`src/rtl/display_mode_controller_if.sv`:
```
// ---------------------------------------------------------------------------
// display_mode_controller_if
// Purpose : groups the button pulses, the timekeeper's current time and the
//           controller's display/setup outputs into one bundle.
// Signals : btn_set/btn_mode/btn_next/btn_inc  one-cycle debounced pulses
//           cur_hu/cur_hl/cur_mu/cur_ml        current BCD time (4 bits each)
//           mode[1:0], location[1:0]           display mode, edited digit
//           set_hu/set_hl/set_mu/set_ml        edited BCD digits
//           load_time, blink_on, scan_tick     strobes and blink phase
// Modports: master = button/timekeeper side, slave = the controller.
// ---------------------------------------------------------------------------
interface display_mode_controller_if;
  logic       btn_set;
  logic       btn_mode;
  logic       btn_next;
  logic       btn_inc;
  logic [3:0] cur_hu;
  logic [3:0] cur_hl;
  logic [3:0] cur_mu;
  logic [3:0] cur_ml;
  logic [1:0] mode;
  logic [1:0] location;
  logic [3:0] set_hu;
  logic [3:0] set_hl;
  logic [3:0] set_mu;
  logic [3:0] set_ml;
  logic       load_time;
  logic       blink_on;
  logic       scan_tick;

  modport master (
    output btn_set, btn_mode, btn_next, btn_inc,
    output cur_hu, cur_hl, cur_mu, cur_ml,
    input  mode, location, set_hu, set_hl, set_mu, set_ml,
    input  load_time, blink_on, scan_tick
  );

  modport slave (
    input  btn_set, btn_mode, btn_next, btn_inc,
    input  cur_hu, cur_hl, cur_mu, cur_ml,
    output mode, location, set_hu, set_hl, set_mu, set_ml,
    output load_time, blink_on, scan_tick
  );
endinterface

```
`src/rtl/display_mode_controller.sv`:
```
// ---------------------------------------------------------------------------
// display_mode_controller
// Purpose : run/setup mode sequencing for the seven-segment clock display,
//           BCD time editing with range limits, digit-scan tick, blink phase
//           and the one-cycle load strobe to the timekeeper on commit.
// Ports   : clk    system clock
//           rst_n  asynchronous active-low reset
//           bus    display_mode_controller_if.slave (buttons, cur_*, outputs)
// Params  : SCAN_DIV      clk cycles between scan_tick pulses
//           BLINK_DIV     clk cycles per blink half-period
//           TIMEOUT_HALF  idle blink half-periods before auto-exit
// Option  : DISPLAY_MODE_CONTROLLER_AUTO_EXIT_EN -- when defined, SETUP is
//           abandoned (no load) after TIMEOUT_HALF idle blink half-periods.
//
// state      | meaning
// -----------+---------------------------------------------------------
// ST_SETUP   | editing set_* digits, location selects the blinking digit
// ST_TIME24  | run, 24-hour display
// ST_SECONDS | run, seconds display
// ST_TIME12  | run, 12-hour display
// ---------------------------------------------------------------------------
module display_mode_controller #(
  parameter int SCAN_DIV     = 50000,
  parameter int BLINK_DIV    = 25000000,
  parameter int TIMEOUT_HALF = 20
) (
  input  logic                          clk,
  input  logic                          rst_n,
  display_mode_controller_if.slave      bus
);

  localparam int SCAN_W  = (SCAN_DIV  > 1) ? $clog2(SCAN_DIV)  : 1;
  localparam int BLINK_W = (BLINK_DIV > 1) ? $clog2(BLINK_DIV) : 1;
  localparam logic [SCAN_W-1:0]  SCAN_LAST  = SCAN_W'(SCAN_DIV - 1);
  localparam logic [BLINK_W-1:0] BLINK_LAST = BLINK_W'(BLINK_DIV - 1);

  // Encoding doubles as the mode output value.
  typedef enum logic [1:0] {
    ST_SETUP   = 2'b00,
    ST_TIME24  = 2'b01,
    ST_SECONDS = 2'b10,
    ST_TIME12  = 2'b11
  } state_t;

  state_t               r_state;
  state_t               r_saved;
  logic [1:0]           r_location;
  logic [3:0]           r_set_hu;
  logic [3:0]           r_set_hl;
  logic [3:0]           r_set_mu;
  logic [3:0]           r_set_ml;
  logic                 r_load_time;
  logic [BLINK_W-1:0]   r_blink_cnt;
  logic                 r_blink_on;
  logic [SCAN_W-1:0]    r_scan_cnt;
  logic                 r_scan_tick;

`ifdef DISPLAY_MODE_CONTROLLER_AUTO_EXIT_EN
  localparam int IDLE_W = (TIMEOUT_HALF > 1) ? $clog2(TIMEOUT_HALF + 1) : 1;
  localparam logic [IDLE_W-1:0] IDLE_LAST = IDLE_W'(TIMEOUT_HALF - 1);
  logic [IDLE_W-1:0]    r_idle_cnt;
`endif

  state_t               w_run_next;
  logic                 w_scan_wrap;
  logic                 w_blink_wrap;
  logic                 w_edit;
  logic [3:0]           w_hl_limit;
  logic [3:0]           w_hu_inc;
  logic [3:0]           w_hl_inc;
  logic [3:0]           w_mu_inc;
  logic [3:0]           w_ml_inc;
  logic [3:0]           w_hl_after_hu;

  always_comb begin
    w_scan_wrap  = (r_scan_cnt == SCAN_LAST);
    w_blink_wrap = (r_blink_cnt == BLINK_LAST);
    // btn_mode outranks next/inc even though it does nothing in SETUP.
    w_edit       = !bus.btn_mode && (bus.btn_next || bus.btn_inc);

    w_run_next = ST_TIME24;
    case (r_state)
      ST_TIME24:  w_run_next = ST_SECONDS;
      ST_SECONDS: w_run_next = ST_TIME12;
      default:    w_run_next = ST_TIME24;
    endcase

    // ">=" also recovers gracefully from an out-of-range loaded digit.
    w_hl_limit    = (r_set_hu == 4'd2) ? 4'd3 : 4'd9;
    w_hu_inc      = (r_set_hu >= 4'd2) ? 4'd0 : r_set_hu + 4'd1;
    w_hl_inc      = (r_set_hl >= w_hl_limit) ? 4'd0 : r_set_hl + 4'd1;
    w_mu_inc      = (r_set_mu >= 4'd5) ? 4'd0 : r_set_mu + 4'd1;
    w_ml_inc      = (r_set_ml >= 4'd9) ? 4'd0 : r_set_ml + 4'd1;
    // Stepping hours into the 20s must not leave an illegal 24..29.
    w_hl_after_hu = ((w_hu_inc == 4'd2) && (r_set_hl > 4'd3)) ? 4'd3 : r_set_hl;
  end

  always_ff @(posedge clk or negedge rst_n) begin
    if (!rst_n) begin
      r_state     <= ST_TIME24;
      r_saved     <= ST_TIME24;
      r_location  <= 2'd0;
      r_set_hu    <= 4'd0;
      r_set_hl    <= 4'd0;
      r_set_mu    <= 4'd0;
      r_set_ml    <= 4'd0;
      r_load_time <= 1'b0;
      r_blink_cnt <= '0;
      r_blink_on  <= 1'b1;
      r_scan_cnt  <= '0;
      r_scan_tick <= 1'b0;
`ifdef DISPLAY_MODE_CONTROLLER_AUTO_EXIT_EN
      r_idle_cnt  <= '0;
`endif
    end else begin
      r_load_time <= 1'b0;

      if (w_scan_wrap) begin
        r_scan_cnt  <= '0;
        r_scan_tick <= 1'b1;
      end else begin
        r_scan_cnt  <= r_scan_cnt + SCAN_W'(1);
        r_scan_tick <= 1'b0;
      end

      // Free-running; the edit/entry paths below override with a restart.
      if (w_blink_wrap) begin
        r_blink_cnt <= '0;
        r_blink_on  <= ~r_blink_on;
      end else begin
        r_blink_cnt <= r_blink_cnt + BLINK_W'(1);
      end

      case (r_state)
        ST_SETUP: begin
          if (bus.btn_set) begin
            r_state     <= r_saved;
            r_location  <= 2'd0;
            r_load_time <= 1'b1;
          end else if (w_edit) begin
            r_blink_cnt <= '0;
            r_blink_on  <= 1'b1;
`ifdef DISPLAY_MODE_CONTROLLER_AUTO_EXIT_EN
            r_idle_cnt  <= '0;
`endif
            if (bus.btn_next) begin
              r_location <= r_location + 2'd1;
            end else begin
              case (r_location)
                2'd0: begin
                  r_set_hu <= w_hu_inc;
                  r_set_hl <= w_hl_after_hu;
                end
                2'd1:    r_set_hl <= w_hl_inc;
                2'd2:    r_set_mu <= w_mu_inc;
                default: r_set_ml <= w_ml_inc;
              endcase
            end
          end
`ifdef DISPLAY_MODE_CONTROLLER_AUTO_EXIT_EN
          else if (w_blink_wrap) begin
            if (r_idle_cnt == IDLE_LAST) begin
              r_state    <= r_saved;
              r_location <= 2'd0;
            end else begin
              r_idle_cnt <= r_idle_cnt + IDLE_W'(1);
            end
          end
`endif
        end
        default: begin
          if (bus.btn_set) begin
            r_saved     <= r_state;
            r_state     <= ST_SETUP;
            r_location  <= 2'd0;
            r_set_hu    <= bus.cur_hu;
            r_set_hl    <= bus.cur_hl;
            r_set_mu    <= bus.cur_mu;
            r_set_ml    <= bus.cur_ml;
            r_blink_cnt <= '0;
            r_blink_on  <= 1'b1;
`ifdef DISPLAY_MODE_CONTROLLER_AUTO_EXIT_EN
            r_idle_cnt  <= '0;
`endif
          end else if (bus.btn_mode) begin
            r_state <= w_run_next;
          end
        end
      endcase
    end
  end

  assign bus.mode      = r_state;
  assign bus.location  = r_location;
  assign bus.set_hu    = r_set_hu;
  assign bus.set_hl    = r_set_hl;
  assign bus.set_mu    = r_set_mu;
  assign bus.set_ml    = r_set_ml;
  assign bus.load_time = r_load_time;
  assign bus.blink_on  = r_blink_on;
  assign bus.scan_tick = r_scan_tick;

endmodule
```
`src/flat_wrapper.sv`:
```
// flat-port wrapper written by rule: the top's interface ports become plain ports
module display_mode_controller_flat 
#(
  parameter int SCAN_DIV     = 50000,
  parameter int BLINK_DIV    = 25000000,
  parameter int TIMEOUT_HALF = 20
)
  (clk, rst_n, bus_btn_set, bus_btn_mode, bus_btn_next, bus_btn_inc, bus_cur_hu, bus_cur_hl, bus_cur_mu, bus_cur_ml, bus_mode, bus_location, bus_set_hu, bus_set_hl, bus_set_mu, bus_set_ml, bus_load_time, bus_blink_on, bus_scan_tick);
  display_mode_controller_if bus_i ();
  input  logic clk;
  input  logic rst_n;
  input wire logic [$bits(bus_i.btn_set)-1:0] bus_btn_set;
  input wire logic [$bits(bus_i.btn_mode)-1:0] bus_btn_mode;
  input wire logic [$bits(bus_i.btn_next)-1:0] bus_btn_next;
  input wire logic [$bits(bus_i.btn_inc)-1:0] bus_btn_inc;
  input wire logic [$bits(bus_i.cur_hu)-1:0] bus_cur_hu;
  input wire logic [$bits(bus_i.cur_hl)-1:0] bus_cur_hl;
  input wire logic [$bits(bus_i.cur_mu)-1:0] bus_cur_mu;
  input wire logic [$bits(bus_i.cur_ml)-1:0] bus_cur_ml;
  output wire logic [$bits(bus_i.mode)-1:0] bus_mode;
  output wire logic [$bits(bus_i.location)-1:0] bus_location;
  output wire logic [$bits(bus_i.set_hu)-1:0] bus_set_hu;
  output wire logic [$bits(bus_i.set_hl)-1:0] bus_set_hl;
  output wire logic [$bits(bus_i.set_mu)-1:0] bus_set_mu;
  output wire logic [$bits(bus_i.set_ml)-1:0] bus_set_ml;
  output wire logic [$bits(bus_i.load_time)-1:0] bus_load_time;
  output wire logic [$bits(bus_i.blink_on)-1:0] bus_blink_on;
  output wire logic [$bits(bus_i.scan_tick)-1:0] bus_scan_tick;
  assign bus_i.btn_set = bus_btn_set;
  assign bus_i.btn_mode = bus_btn_mode;
  assign bus_i.btn_next = bus_btn_next;
  assign bus_i.btn_inc = bus_btn_inc;
  assign bus_i.cur_hu = bus_cur_hu;
  assign bus_i.cur_hl = bus_cur_hl;
  assign bus_i.cur_mu = bus_cur_mu;
  assign bus_i.cur_ml = bus_cur_ml;
  assign bus_mode = bus_i.mode;
  assign bus_location = bus_i.location;
  assign bus_set_hu = bus_i.set_hu;
  assign bus_set_hl = bus_i.set_hl;
  assign bus_set_mu = bus_i.set_mu;
  assign bus_set_ml = bus_i.set_ml;
  assign bus_load_time = bus_i.load_time;
  assign bus_blink_on = bus_i.blink_on;
  assign bus_scan_tick = bus_i.scan_tick;
  display_mode_controller #(.SCAN_DIV(SCAN_DIV), .BLINK_DIV(BLINK_DIV), .TIMEOUT_HALF(TIMEOUT_HALF)) u_core (.clk(clk), .rst_n(rst_n), .bus(bus_i));
endmodule
```
`config.mk`:
```
export PLATFORM = ihp-sg13g2
export DESIGN_NAME = display_mode_controller_flat
export DESIGN_NICKNAME = d
export VERILOG_FILES = /design/src/rtl/display_mode_controller_if.sv /design/src/rtl/display_mode_controller.sv /design/src/flat_wrapper.sv
export SDC_FILE = /design/constraint.sdc
export NUM_CORES = 1
export LEC_CHECK = 0
export BUFFER_PORTS_ARGS = -buffer_cell sg13g2_buf_2
export CORE_ASPECT_RATIO = 1.5
export CORE_UTILIZATION = 30
export CTS_BUF_LIST = sg13g2_buf_8
export CTS_CLUSTER_DIAMETER = 60
export DETAILED_ROUTE_END_ITERATION = 8
export PLACE_DENSITY = 0.45
export SLEW_MARGIN = 20
export SYNTH_ARGS = -nofsm -noshare
export SYNTH_HDL_FRONTEND = slang
export SYNTH_SLANG_ARGS = --single-unit
```
`constraint.sdc`:
```
create_clock -name clk -period 2.3 [get_ports clk]
set_input_delay 0.23 -clock clk [delete_from_list [all_inputs] [get_ports clk]]
set_output_delay 0.23 -clock clk [all_outputs]
set_load 0.01 [all_outputs]
```
---- Yosys cells after proc, flatten, opt, wreduce, memory -nomap -nowiden ----
Index checks and enable logic that the tools add are counted.
cells by class
  divide/modulo/power cells ............... 0
  $mul .................................... 0
  shift operators ......................... 0
  muxes and demuxes ....................... 54
  add/subtract/negate cells ............... 7
  equality and inequality tests ........... 13
  reduce and logical (&&, ||, !) cells .... 21
  $lt $le $gt $ge ......................... 5
  bitwise operators ....................... 2
operators by type and width
  cell                   number
  $mux 25                5
  $mux 4                 29
  $add 25x1->25 const B  1
  $eq 25x25->1 const B   1
  $mux 2                 9
  $add 16x1->16 const B  1
  $add 4x1->4 const B    4
  $eq 16x16->1 const B   1
  $mux 16                1
  $reduce_and 5->1       3
  $reduce_bool 2->1      6
  $eq 4x2->1 const B     2
  $mux 1                 8
  $pmux 4 s2             1
  $ne 2x2->1 const B     3
  $reduce_and 6->1       1
  $eq 2x1->1 const B     2
  $eq 2x2->1 const B     2
  $ge 4x2->1 const B     1
  $ge 4x3->1 const B     1
  $ge 4x4->1             1
  $ge 4x4->1 const B     1
  $gt 4x2->1 const B     1
  $logic_not 2->1        2
  other kinds (12)       15
word-level totals
  bits in registers ....................... 66
  memory bits (writable) .................. 0
  ROM bits ................................ 0
  latch bits .............................. 0
  memories ................................ 0
  bits of input ports ..................... 22

---- Logic depth before layout (Yosys ltp) ----
Gate-level depths: netlist of run 1.
  depth in word-level cells ............... 10
  depth in mapped cells ................... 7

---- Worst setup path after synthesis of run 1 ----
Ideal clock, no wire load.
  kind .................................... register -> register
  start ................................... register u_core.r_scan_cnt[0]
  end ..................................... register u_core.r_scan_cnt[15]
  setup slack ............................. 1146 ps
  required time ........................... 2182 ps
  arrival time ............................ 1036 ps
  cell stages (with the launch flop) ...... 6
  period minus slack after synthesis ...... 1154 ps
  library setup time ...................... 118 ps
  path buffers ............................ 0
  cell sequence ........................... dfrbpq_1 > nand4_1 > nor4_2 > and4_1 > nand2_1 > mux2_1
between the ends
  cells in the longest elaborated chain, start to end .. 2
RTL lines
  what                                           line                                                           RTL
  from (decl)                                    display_mode_controller.sv:55                                  logic [SCAN_W-1:0] r_scan_cnt;
  from (signal assigned)                         display_mode_controller.sv:122                                 r_scan_cnt <= r_scan_cnt + SCAN_W'(1);
  $add 16x1->16 or $eq 16x16->1 (tied branches)  display_mode_controller.sv:122, display_mode_controller.sv:76
  $mux 16 (*)                                    display_mode_controller.sv:118                                 if (w_scan_wrap) begin
Every way passes the cells marked *; elsewhere a longest branch is shown, timed or not.
A chain may end at the register's enable or synchronous reset.

---- Worst setup path in the final report of run 1 ----
  start ................................... register u_core.r_blink_cnt[0]
  end ..................................... register u_core.r_blink_cnt[21]
between the ends
  cells in the longest elaborated chain, start to end .. 5
RTL lines
  what                                           line                                                           RTL
  from (decl)                                    display_mode_controller.sv:53                                  logic [BLINK_W-1:0] r_blink_cnt;
  from (signal assigned)                         display_mode_controller.sv:131                                 r_blink_cnt <= r_blink_cnt + BLINK_W'(1);
  $add 25x1->25 or $eq 25x25->1 (tied branches)  display_mode_controller.sv:131, display_mode_controller.sv:77
  $mux 25 (*)                                    display_mode_controller.sv:127                                 if (w_blink_wrap) begin
  $mux 25                                        display_mode_controller.sv:140                                 end else if (w_edit) begin
  $mux 25                                        display_mode_controller.sv:136                                 if (bus.btn_set) begin
  $mux 25 (*)                                    display_mode_controller.sv:134                                 case (r_state)
Marked as above.

==> results of run 1 <==
## power by group through the flow
stage | clock network, uW | registers (uW) | logic, uW
4_1_cts | 923 | 1970 | 666
6_report | 899 | 1970 | 654
3_3_place_gp | 0 | 1990 | 659
2_1_floorplan | 0 | 1970 | 386
3_5_place_dp | 0 | 1980 | 666
5_1_grt | 971 | 2000 | 741
## cells by family (layout without fill, tap and decap cells)
family,Yosys count,count (layout),synth area share
buffers and inverters,29,116,0.0297
DFF,66,66,0.529
AOI/OAI and AO/OA,65,65,0.104
xor gates and xnor gates,37,37,0.0879
muxes,1,1,0.00297
and+or+nand+nor,164,164,0.246
## cells in the final DEF (no fill, tap or decap), types with 2 or more instances in the layout
cell type	netlist	layout
nor4_2	2	2
buf_1	5	19
dfrbpq_1	66	66
xnor2_1	18	18
o21ai_1	25	25
nand4_1	11	11
and2_1	14	14
and4_1	6	6
nor2_1	46	46
or3_1	5	5
inv_1	20	34
or4_1	2	2
a21oi_1	24	24
buf_8	0	17
buf_2	4	46
a21o_1	8	8
nand3b_1	3	3
nor4_1	5	5
nor2b_1	5	5
xor2_1	19	19
a22oi_1	7	7
nand2_1	25	25
nand3_1	19	19
nor3_1	10	10
or2_1	3	3
nand2b_1	4	4
## per-layer routing
layer	up-vias	share of wire
Metal2	1197	0.59
Metal5	-	0
Metal3	11	0.41
Metal4	0	0.0042
Metal1	1462	-
## flip-flops by register name, indices dropped and copies added (netlist names), 2 cells and up
name,flops
u_core.bus.set_ml,4
u_core.r_saved,2
u_core.bus.set_hu,4
u_core.r_scan_cnt,16
u_core.bus.location,2
u_core.bus.set_mu,4
u_core.bus.set_hl,4
u_core.r_blink_cnt,25
u_core.bus.mode,2
## cell type report
type,instances,area [um2]
multi-input combinational,267,2690
clock buffer,17,401
fill,1298,12700
inverter,20,109
timing repair buffer,65,555
sequential,66,3230
clock inverter,14,76.2
## how the worst max path moves through the flow
stage,depth (start not counted),to,startpoint,slack [ps]
2_1_floorplan,5,u_core.r_scan_cnt[15],u_core.r_scan_cnt[0],1150
3_3_place_gp,5,u_core.r_blink_cnt[21],u_core.r_blink_cnt[0],910
3_5_place_dp,5,u_core.r_blink_cnt[21],u_core.r_blink_cnt[0],860
4_1_cts,5,u_core.r_blink_cnt[21],u_core.r_blink_cnt[0],850
5_1_grt,5,u_core.r_blink_cnt[21],u_core.r_blink_cnt[0],720
6_report,5,u_core.r_blink_cnt[21],u_core.r_blink_cnt[0],860
## stage by stage
| stage | cell area (um2) | hold slack (ps) | worst slack (ps) | instances | power (uW) |
|---|---|---|---|---|---|
| 2_1_floorplan | 6110 | 263 | 1150 | 362 | 2360 |
| 3_3_place_gp | 6590 | 279 | 915 | 418 | 2640 |
| 3_5_place_dp | 6590 | 276 | 865 | 418 | 2650 |
| 4_1_cts | 7070 | 157 | 852 | 449 | 3560 |
| 5_1_grt | 7070 | 157 | 716 | 449 | 3710 |
| 6_report | 7070 | 171 | 862 | 449 | 3530 |
## worst register-to-register path: cells and delay by family, from the launching register on
family / cells / stage delay (ps)
flops: 1 / 230
simple gates: 4 / 990
compound gates: 1 / 70
==> impl_metrics.py, run 1 <==
metrics = {
    "run_status": {
        "status": "complete, but fails checks",
        "violations": "fanout limit",
    },
    "synth": {
        "synthTopCellsByArea": "dfrbpq_1 53%, nor2_1 5.5%, xor2_1 4.5%, xnor2_1 4.3%, o21ai_1 3.7%",
        "synth.top_cell.area_share": 0.529,
        "synth.yosys.warnings": 1,
        "synthFlopType": "dfrbpq_1",
        "netlist.top_cell.by_area": "dfrbpq_1",
        "ys_seq_area_frac": 0.529,
        "ys_types": 31,
        "syn_nets": 384,
        "syn_avg_cell_area_um2": 16.9,
        "synth-seq-cells": 66,
        "synth_most_common_cell": "dfrbpq_1",
        "synth_common_cells": "66 x dfrbpq_1, 46 x nor2_1, 25 x nand2_1, 25 x o21ai_1, 24 x a21oi_1",
        "synthCells": 362,
        "netlist_area_um2": 6110,
    },
    "detailed_routing": {
        "metal4WireLength_um": 46,
        "wirelength_um": 11000,
        "vias_per_cell": 5.95,
        "drtIter0Drc": 146,
        "wl_per_cell_um": 24.6,
        "drtAntennaViolNets": 0,
        "drt-metal2-wl_um": 6470,
        "drc": 0,
        "first_pass_iters": 4,
        "vias": 2670,
        "wl_metal3_um": 4520,
    },
    "global_routing": {
        "grt_pass1_wl_um": 17800,
        "use_metal4": 0,
        "grtUsagemetal3": 0.0711,
        "grt_pass1_vias": 2765,
        "grt_antenna_before_repair": 0,
        "grt_max_degree": 17,
        "grt.busiest_layer": "Metal2",
        "use_metal2": 0.137,
        "grt_use_total": 0.0500,
        "grt.overflow.total": 0,
    },
    "cts": {
        "root_buffer": "buf_8",
        "cts_setup_buffers": 0,
        "ctsResizeCount": 0,
        "cts_tree": "done",
        "clkLatencyLatePin_ps": 230,
        "cts_buffers": 17,
        "clockBufferDepth": 2,
        "h-tree-depth": 4,
        "cts-hold-fix-buffers": 0,
        "clock-sinks": 66,
        "clk_pin_slew_ps": 30,
    },
    "power": {
        "internal-power_uw": 2650,
        "p_leak_uw": 0.819,
        "power.switching_uw": 874,
        "switching_share": 0.248,
        "ir_drop_mv": 4.61,
        "power.share.clock": 0.255,
        "p_per_area_nw_per_um2": 499,
        "p_comb_frac": 0.185,
        "seqPwrFrac": 0.560,
    },
    "setup_path": {
        "r2r_slack_ps": 860,
        "cp_slowest_stage_delay_ps": 350,
        "crit_required_ps": 2400,
        "cp-end-kind": "flip-flop",
        "crit_chain": "nand4_1 > nor3_2 > nand4_1 > or3_1 > a21oi_1",
        "crit_type": "reg -> reg",
        "worstReg2RegStart": "u_core.r_blink_cnt[0]",
        "critPathLaunchType": "flip-flop",
        "r2r-end": "u_core.r_blink_cnt[21]",
        "cpLargestDelayFamily": "simple AND/OR/NAND/NOR gates",
        "arrival_ps": 1540,
        "reg2regPathDepth": 5,
        "path_max_fanout": 7,
        "path_buf_inv": 0,
        "worst_path_max_delay_cell": "nand4_1",
        "worst_path_most_repeated_cell": "nand4_1",
    },
    "min_path": {
        "hold_depth": 3,
        "hp-class": "in -> reg",
        "hold_end": "u_core.bus.set_hu[2]",
        "min_from": "bus_cur_hu[2]",
    },
    "floorplan": {
        "core_area_um2": 19800,
        "io_pins": 45,
        "design.die.area_um2": 31800,
        "initial_core_util": 0.309,
        "rows": 45,
        "die-height_um": 210,
        "n_tap_cell": 0,
        "die_x_um": 152,
    },
    "finish": {
        "utilization": 0.358,
        "drive_gt1_frac": 0.154,
        "layout.nets": 459,
        "diodes": 0,
        "syn_to_final_growth_pct": 15.7,
    },
    "place": {
        "gp_congestion": 0.512,
        "dp_hpwl_um": 8350,
        "portBuffers": 44,
    },
    "sta": {
        "fin_crit_sh": 0.625,
        "hold_viol_final": 0,
        "tns_ps": 0,
        "fanout_violations": 1,
        "drv_slew": 0,
        "finalCriticalPeriod_ps": 1440,
        "setup_viol": 0,
        "fmax_mhz": 696,
        "max_slew_margin": 0.873,
        "tightest_slew_ps": 320,
        "rsz0062_at_grt": "no",
        "fin_skew_ps": 5.27,
    },
    "run": {
        "cap_violations": 0,
    },
}
Note: power is estimated with default switching activity, not from simulation.
==> inputs of run 2 (changes only) <==
--- a/config.mk
+++ b/config.mk
@@ -5,13 +5,14 @@
 export SDC_FILE = /design/constraint.sdc
 export NUM_CORES = 1
 export LEC_CHECK = 0
+export ABC_AREA = 1
 export BUFFER_PORTS_ARGS = -buffer_cell sg13g2_buf_2
 export CORE_ASPECT_RATIO = 1.5
 export CORE_UTILIZATION = 30
 export CTS_BUF_LIST = sg13g2_buf_8
 export CTS_CLUSTER_DIAMETER = 60
 export DETAILED_ROUTE_END_ITERATION = 8
-export PLACE_DENSITY = 0.45
+export PLACE_DENSITY = 0.47
 export SLEW_MARGIN = 20
 export SYNTH_ARGS = -nofsm -noshare
 export SYNTH_HDL_FRONTEND = slang
==> constraint.sdc (replaced) <==
create_clock -name clk -period 1.3 [get_ports clk]
set_input_delay 0.13 -clock clk [delete_from_list [all_inputs] [get_ports clk]]
set_output_delay 0.13 -clock clk [all_outputs]
set_load 0.01 [all_outputs]
==> run 2 against run 1 <==
The flow finishes with violations (fanout limit, setup timing). Synthesized cell count is 2.2% higher. Via count increased by 4.7%. Clock skew down 1.6 ps. Fmax fell by 4.0%. Die area decreased by 4.4%. Clock power rose by 76%. Global-route usage grew 0.11 points. Highest routed layer unchanged. Final cell count grew 18%. Combinational power rose by 110%.
==> impl_metrics.py, run 2 <==
metrics = {
    "synth": {
        "synth-seq-cells": 66,
        "synth.top_cell.area_share": 0.560,
        "synthCells": 370,
        "syn_avg_cell_area_um2": 15.6,
        "synth_common_cells": "66 x dfrbpq_1, 59 x inv_1, 55 x nor2_1, 36 x nand2_1, 33 x nor3_1",
        "synth_most_common_cell": "dfrbpq_1",
        "ys_types": 25,
        "syn_nets": 392,
        "netlist.top_cell.by_area": "dfrbpq_1",
        "synthTopCellsByArea": "dfrbpq_1 56%, nor2_1 6.9%, inv_1 5.6%, nor3_1 5.2%, nand2_1 4.5%",
        "ys_seq_area_frac": 0.560,
        "synth.yosys.warnings": 1,
        "netlist_area_um2": 5780,
        "synthFlopType": "dfrbpq_1",
    },
    "cts": {
        "cts_tree": "done",
        "clk_pin_slew_ps": 30,
        "root_buffer": "buf_8",
        "clkLatencyLatePin_ps": 230,
        "h-tree-depth": 4,
        "cts_buffers": 17,
        "clock-sinks": 66,
        "clockBufferDepth": 2,
        "cts-hold-fix-buffers": 0,
    },
    "detailed_routing": {
        "drtAntennaViolNets": 0,
        "wl_per_cell_um": 20.4,
        "first_pass_iters": 4,
        "metal4WireLength_um": 131,
        "wl_metal3_um": 4660,
        "vias": 2796,
        "wirelength_um": 10800,
        "drc": 0,
        "vias_per_cell": 5.29,
        "drt-metal2-wl_um": 6020,
        "drtIter0Drc": 103,
    },
    "finish": {
        "layout.nets": 539,
        "drive_gt1_frac": 0.210,
        "seqCellArea_um2": 3240,
        "syn_to_final_growth_pct": 28.7,
        "top_regs": "u_core.r_blink_cnt (25), u_core.r_scan_cnt (16)",
        "multiInputGateArea_um2": 2280,
        "stdcell_count": 529,
        "n_fill_cell": 1217,
        "diodes": 0,
        "mostFrequentLayoutCell": "buf_1",
        "largest_register": "u_core.r_blink_cnt",
        "final_cell_mix": "77 x buf_1, 66 x inv_1, 63 x dfrbpq_1",
        "largest_reg_flops": 25,
        "utilization": 0.396,
    },
    "sta": {
        "finalWorstSetupSlack_ps": -198,
        "drv_slew": 0,
        "hold_viol_final": 0,
        "fin_skew_ps": 3.66,
        "setup_viol": 11,
        "finalCriticalPeriod_ps": 1500,
        "fmax_mhz": 668,
        "tightest_slew_ps": 257,
        "fanout_violations": 1,
        "max_slew_margin": 0.898,
        "rsz0062_at_grt": "yes",
        "tns_ps": -1440,
        "fin_crit_sh": 1.15,
    },
    "floorplan": {
        "core_area_um2": 18800,
        "die-height_um": 205,
        "rows": 44,
        "initial_core_util": 0.308,
        "die_x_um": 148,
        "design.die.area_um2": 30400,
        "io_pins": 45,
        "n_tap_cell": 0,
    },
    "power": {
        "fin_total_pwr_uw": 6400,
        "p_per_area_nw_per_um2": 862,
        "ir_drop_mv": 8.42,
        "p_leak_uw": 0.737,
    },
    "place": {
        "portBuffers": 44,
        "dp_hpwl_um": 8230,
        "dpl.cell_count": 477,
        "gp_congestion": 0.526,
    },
    "global_routing": {
        "grt_pass1_wl_um": 17400,
        "grt_antenna_before_repair": 0,
        "grt_use_total": 0.0510,
        "grt_pass1_vias": 2926,
        "grt_max_degree": 17,
        "grt.overflow.total": 0,
    },
    "setup_path": {
        "arrival_ps": 1590,
        "crit_required_ps": 1400,
        "r2r_slack_ps": -200,
        "path_max_fanout": 4,
        "r2r-end": "u_core.r_blink_cnt[20]",
        "critPathLaunchType": "flip-flop",
        "crit_type": "reg -> reg",
        "crit_start": "u_core.r_blink_cnt[0]",
        "reg2regPathDepth": 12,
        "worstReg2RegStart": "u_core.r_blink_cnt[0]",
        "endpoint": "u_core.r_blink_cnt[20]",
        "cp-end-kind": "flip-flop",
    },
    "run": {
        "cap_violations": 0,
    },
    "min_path": {
        "hp-class": "in -> reg",
    },
    "run_status": {
        "status": "complete, but fails checks",
        "violations": "fanout limit, setup timing",
    },
}
run 2: cell count changes after synthesis, moves of 7 or more:
cell and change:
a21oi_1 -7, and2_1 -12, nor3_1 +23, inv_1 +39
xnor2_1 -11, nor2_1 +9, xor2_1 -15, nand2_1 +11
run 2: timing repair:
| item | 4_1_cts | 5_1_grt |
|---|---|---|
| endpoints found under the setup margin | 21 | 32 |
| resized for setup | 14 | 10 |
| pin swaps | 10 | 4 |
| setup buffers | 23 | 9 |
run 2: cells by family after synthesis:
| logic type | after synthesis | synth area share |
|---|---|---|
| simple gates | 173 | 0.256 |
| mux | 1 | 0.00314 |
| xor+xnor | 11 | 0.0276 |
| compound gates | 56 | 0.0929 |
| flops | 66 | 0.560 |
| buf+inv | 63 | 0.0606 |
run 2: power breakdown:
| part | total [uW] | internal, uW | switching (uW) |
|---|---|---|---|
| clock network | 1580 | 982 | 600 |
| registers | 3430 | 3240 | 187 |
| logic | 1400 | 582 | 814 |
| total | 6400 | 4800 | 1600 |
run 2: per-stage QoR:
step | area (um2) | setup slack [ps] | hold WS [ps]
2_1_floorplan | 5810 | -339 | 213
6_report | 7430 | -198 | 70.3
5_1_grt | 7430 | -373 | 64.0
3_3_place_gp | 6710 | -184 | 275
3_5_place_dp | 6710 | -222 | 277
4_1_cts | 7420 | -203 | 56.4
run 2: how the worst min path moves through the flow:
stage	start	end	slack, ps	depth (start not counted)
2_1_floorplan	bus_btn_set	u_core.r_saved[0]	210	1
5_1_grt	bus_cur_hu[3]	u_core.bus.set_hu[3]	60	3
4_1_cts	bus_cur_hu[3]	u_core.bus.set_hu[3]	60	3
3_5_place_dp	u_core.r_scan_cnt[7]	u_core.r_scan_cnt[7]	280	1
6_report	bus_cur_hu[3]	u_core.bus.set_hu[3]	70	3
3_3_place_gp	u_core.r_scan_cnt[10]	u_core.r_scan_cnt[10]	280	1
run 2: layout make-up:
class / instances / share of cell area
Clock buffer: 17 / 0.0539
Clock inverter: 14 / 0.0103
Inverter: 59 / 0.0449
Multi-Input combinational cell: 241 / 0.307
Sequential cell: 66 / 0.436
Timing Repair Buffer: 132 / 0.148
run 2: layer usage:
| metal | vias to the layer above | track usage | share of wire |
|---|---|---|---|
| Metal1 | 1573 | - | - |
| Metal2 | 1197 | 0.128 | 0.56 |
| Metal3 | 26 | 0.0806 | 0.43 |
| Metal4 | 0 | 0 | 0.012 |
| Metal5 | - | 0 | 0 |
run 2: worst max-delay path, stage by stage (launching register included):
cell and delay [ps]:
dfrbpq_2 190, nand2_2 60, nor3_2 90, nand4_1 150, nor3_2 110, nand4_1 150
nor3_2 110, nand3_1 120, buf_2 130, buf_1 90, nor2_2 60, nor2_1 40
nor3_1 70
==> inputs of run 3 (changes only) <==
--- a/config.mk
+++ b/config.mk
@@ -7,12 +7,14 @@
 export LEC_CHECK = 0
 export ABC_AREA = 1
 export BUFFER_PORTS_ARGS = -buffer_cell sg13g2_buf_2
+export CELL_PAD_IN_SITES_DETAIL_PLACEMENT = 0
+export CELL_PAD_IN_SITES_GLOBAL_PLACEMENT = 2
 export CORE_ASPECT_RATIO = 1.5
 export CORE_UTILIZATION = 30
 export CTS_BUF_LIST = sg13g2_buf_8
 export CTS_CLUSTER_DIAMETER = 60
 export DETAILED_ROUTE_END_ITERATION = 8
-export PLACE_DENSITY = 0.47
+export PLACE_DENSITY = 0.68
 export SLEW_MARGIN = 20
 export SYNTH_ARGS = -nofsm -noshare
 export SYNTH_HDL_FRONTEND = slang
==> run 3 against run 2 <==
The flow still finishes with violations (fanout limit, setup timing). Utilization grew 0.85 points. Final cell count up 3.6%. Setup slack worse by 73 ps. First-iteration DRC count shrank 0.97%. Largest cell class unchanged. Sequential power barely moved. Routed wire length increased by 8.0%. Clock power hardly changed. Global-route usage increased by 0.51 points. Register-to-register slack got worse by 70 ps.
==> impl_metrics.py, run 3 (same netlist as run 2, synthesis figures left out) <==
metrics = {
    "run_status": {
        "status": "complete, but fails checks",
        "violations": "fanout limit, setup timing",
    },
    "power": {
        "p_per_area_nw_per_um2": 842,
        "ir_drop_mv": 7.67,
        "fin_total_pwr_uw": 6400,
        "p_leak_uw": 0.720,
    },
    "cts": {
        "h-tree-depth": 4,
        "clock-sinks": 66,
        "root_buffer": "buf_8",
        "cts_buffers": 17,
        "clk_pin_slew_ps": 30,
        "clkLatencyLatePin_ps": 230,
        "clockBufferDepth": 2,
        "cts_tree": "done",
    },
    "detailed_routing": {
        "drtIter0Drc": 102,
        "drtAntennaViolNets": 0,
        "first_pass_iters": 5,
        "vias": 2891,
        "wirelength_um": 11700,
        "vias_per_cell": 5.28,
        "wl_per_cell_um": 21.3,
        "drc": 0,
    },
    "finish": {
        "largest_reg_flops": 25,
        "largest_register": "u_core.r_blink_cnt",
        "mostFrequentLayoutCell": "buf_1",
        "layout.nets": 558,
        "drive_gt1_frac": 0.224,
        "syn_to_final_growth_pct": 31.4,
        "diodes": 0,
        "fin_area_um2": 7590,
        "final_cell_mix": "97 x buf_1, 65 x inv_1, 61 x dfrbpq_1",
        "top_regs": "u_core.r_blink_cnt (25), u_core.r_scan_cnt (16)",
        "utilization": 0.405,
    },
    "floorplan": {
        "n_tap_cell": 0,
        "io_pins": 45,
        "design.die.area_um2": 30400,
        "initial_core_util": 0.308,
        "rows": 44,
        "die-height_um": 205,
        "core_area_um2": 18800,
        "die_x_um": 148,
    },
    "global_routing": {
        "grt_pass1_wl_um": 19000,
        "grt_pass1_vias": 3027,
        "grt_antenna_before_repair": 0,
        "grt.busiest_layer": "Metal2",
        "grt.overflow.total": 0,
        "grt_use_total": 0.0562,
        "grtUsagemetal3": 0.0798,
        "use_metal4": 0,
        "grt_max_degree": 17,
        "use_metal2": 0.153,
    },
    "sta": {
        "max_slew_margin": 0.897,
        "whs_ps": 70.8,
        "rsz0062_at_grt": "yes",
        "fin_skew_ps": 5.70,
        "hold_viol_final": 0,
        "tightest_slew_ps": 258,
        "fmax_mhz": 636,
        "setup_viol": 13,
        "finalWorstSetupSlack_ps": -271,
        "fin_crit_sh": 1.21,
        "drv_slew": 0,
        "fanout_violations": 1,
        "finalCriticalPeriod_ps": 1570,
    },
    "place": {
        "gp_congestion": 0.541,
        "dp_hpwl_um": 8710,
        "place_ws_ps": -247,
        "place_area_um2": 6750,
        "portBuffers": 44,
    },
    "setup_path": {
        "worst_path_most_repeated_cell": "nor3_2",
        "crit_required_ps": 1410,
        "worstReg2RegStart": "u_core.r_blink_cnt[0]",
        "arrival_ps": 1680,
        "r2r_slack_ps": -270,
        "critPathLaunchType": "flip-flop",
        "cp_slowest_stage_delay_ps": 190,
        "crit_type": "reg -> reg",
        "cp-end-kind": "flip-flop",
        "crit_start": "u_core.r_blink_cnt[0]",
        "worst_path_max_delay_cell": "dfrbpq_2",
        "path_max_fanout": 4,
        "crit_chain": "nand2_2 > nor3_2 > nand4_1 > nor3_2 > nand4_1 > nor3_2 > nand3_1 > buf_2 > nor3_2 > buf_1 > nor3_1",
    },
    "run": {
        "cap_violations": 0,
    },
    "min_path": {
        "min_from": "bus_cur_mu[3]",
        "hp-class": "in -> reg",
    },
}
==> run 3: changes by cell type in the layout (fill, tap and decap cells not counted), sizes merged <==
cell	delta
buf	+19
==> run 3: area by class of cell <==
type	count	area (um2)
fillers	1246	11200
flip-flops and latches	66	3240
multi-input cells	241	2330
repair buffers	151	1210
clock buffers	17	401
inverters	59	336
clock inverters	14	76.2
==> run 3: path summary, 6_finish.rpt <==
| path | endpoint | depth (start not counted) |
|---|---|---|
| max in group asynchronous | u_core.bus.set_mu[1] | 3 |
| min reg2reg | u_core.r_scan_cnt[7] | 1 |
| min in group asynchronous | u_core.r_scan_cnt[4] | 1 |
| max reg2reg | u_core.r_blink_cnt[20] | 11 |
| min | u_core.bus.set_mu[3] | 3 |
| max | u_core.r_blink_cnt[20] | 11 |
==> run 3: per-layer routing <==
metal | share of wire | vias up | wire, um
Metal1 | - | 1620 | -
Metal2 | 0.59 | 1238 | 6910
Metal3 | 0.40 | 33 | 4620
Metal4 | 0.012 | 0 | 143
Metal5 | 0 | - | 0
==> run 3: critical path, delay by kind of cell, from the launching register on <==
family	cells	cell delay (ps)
buffers and inverters	2	250
flip-flops	1	190
AND/OR/NAND/NOR	9	1020
==> run 3: metrics by stage <==
stage / std cells / TNS, ps
after floorplan: 370 / -2330
after global placement: 485 / -1660
after detailed placement: 485 / -2070
after CTS: 550 / -2330
after global routing: 548 / -5060
final: 548 / -2200
==> run 3: where the power goes <==
| group | switching [uW] | internal [uW] | total [uW] |
|---|---|---|---|
| Clock | 600 | 982 | 1580 |
| Sequential | 190 | 3240 | 3430 |
| Combinational | 814 | 566 | 1380 |
==> run 3: timing repair <==
action,in CTS,in global routing
hold buffers,0,0
resized for setup,12,26
pin swaps,6,15
setup buffers,38,13
endpoints found under the setup margin,13,38
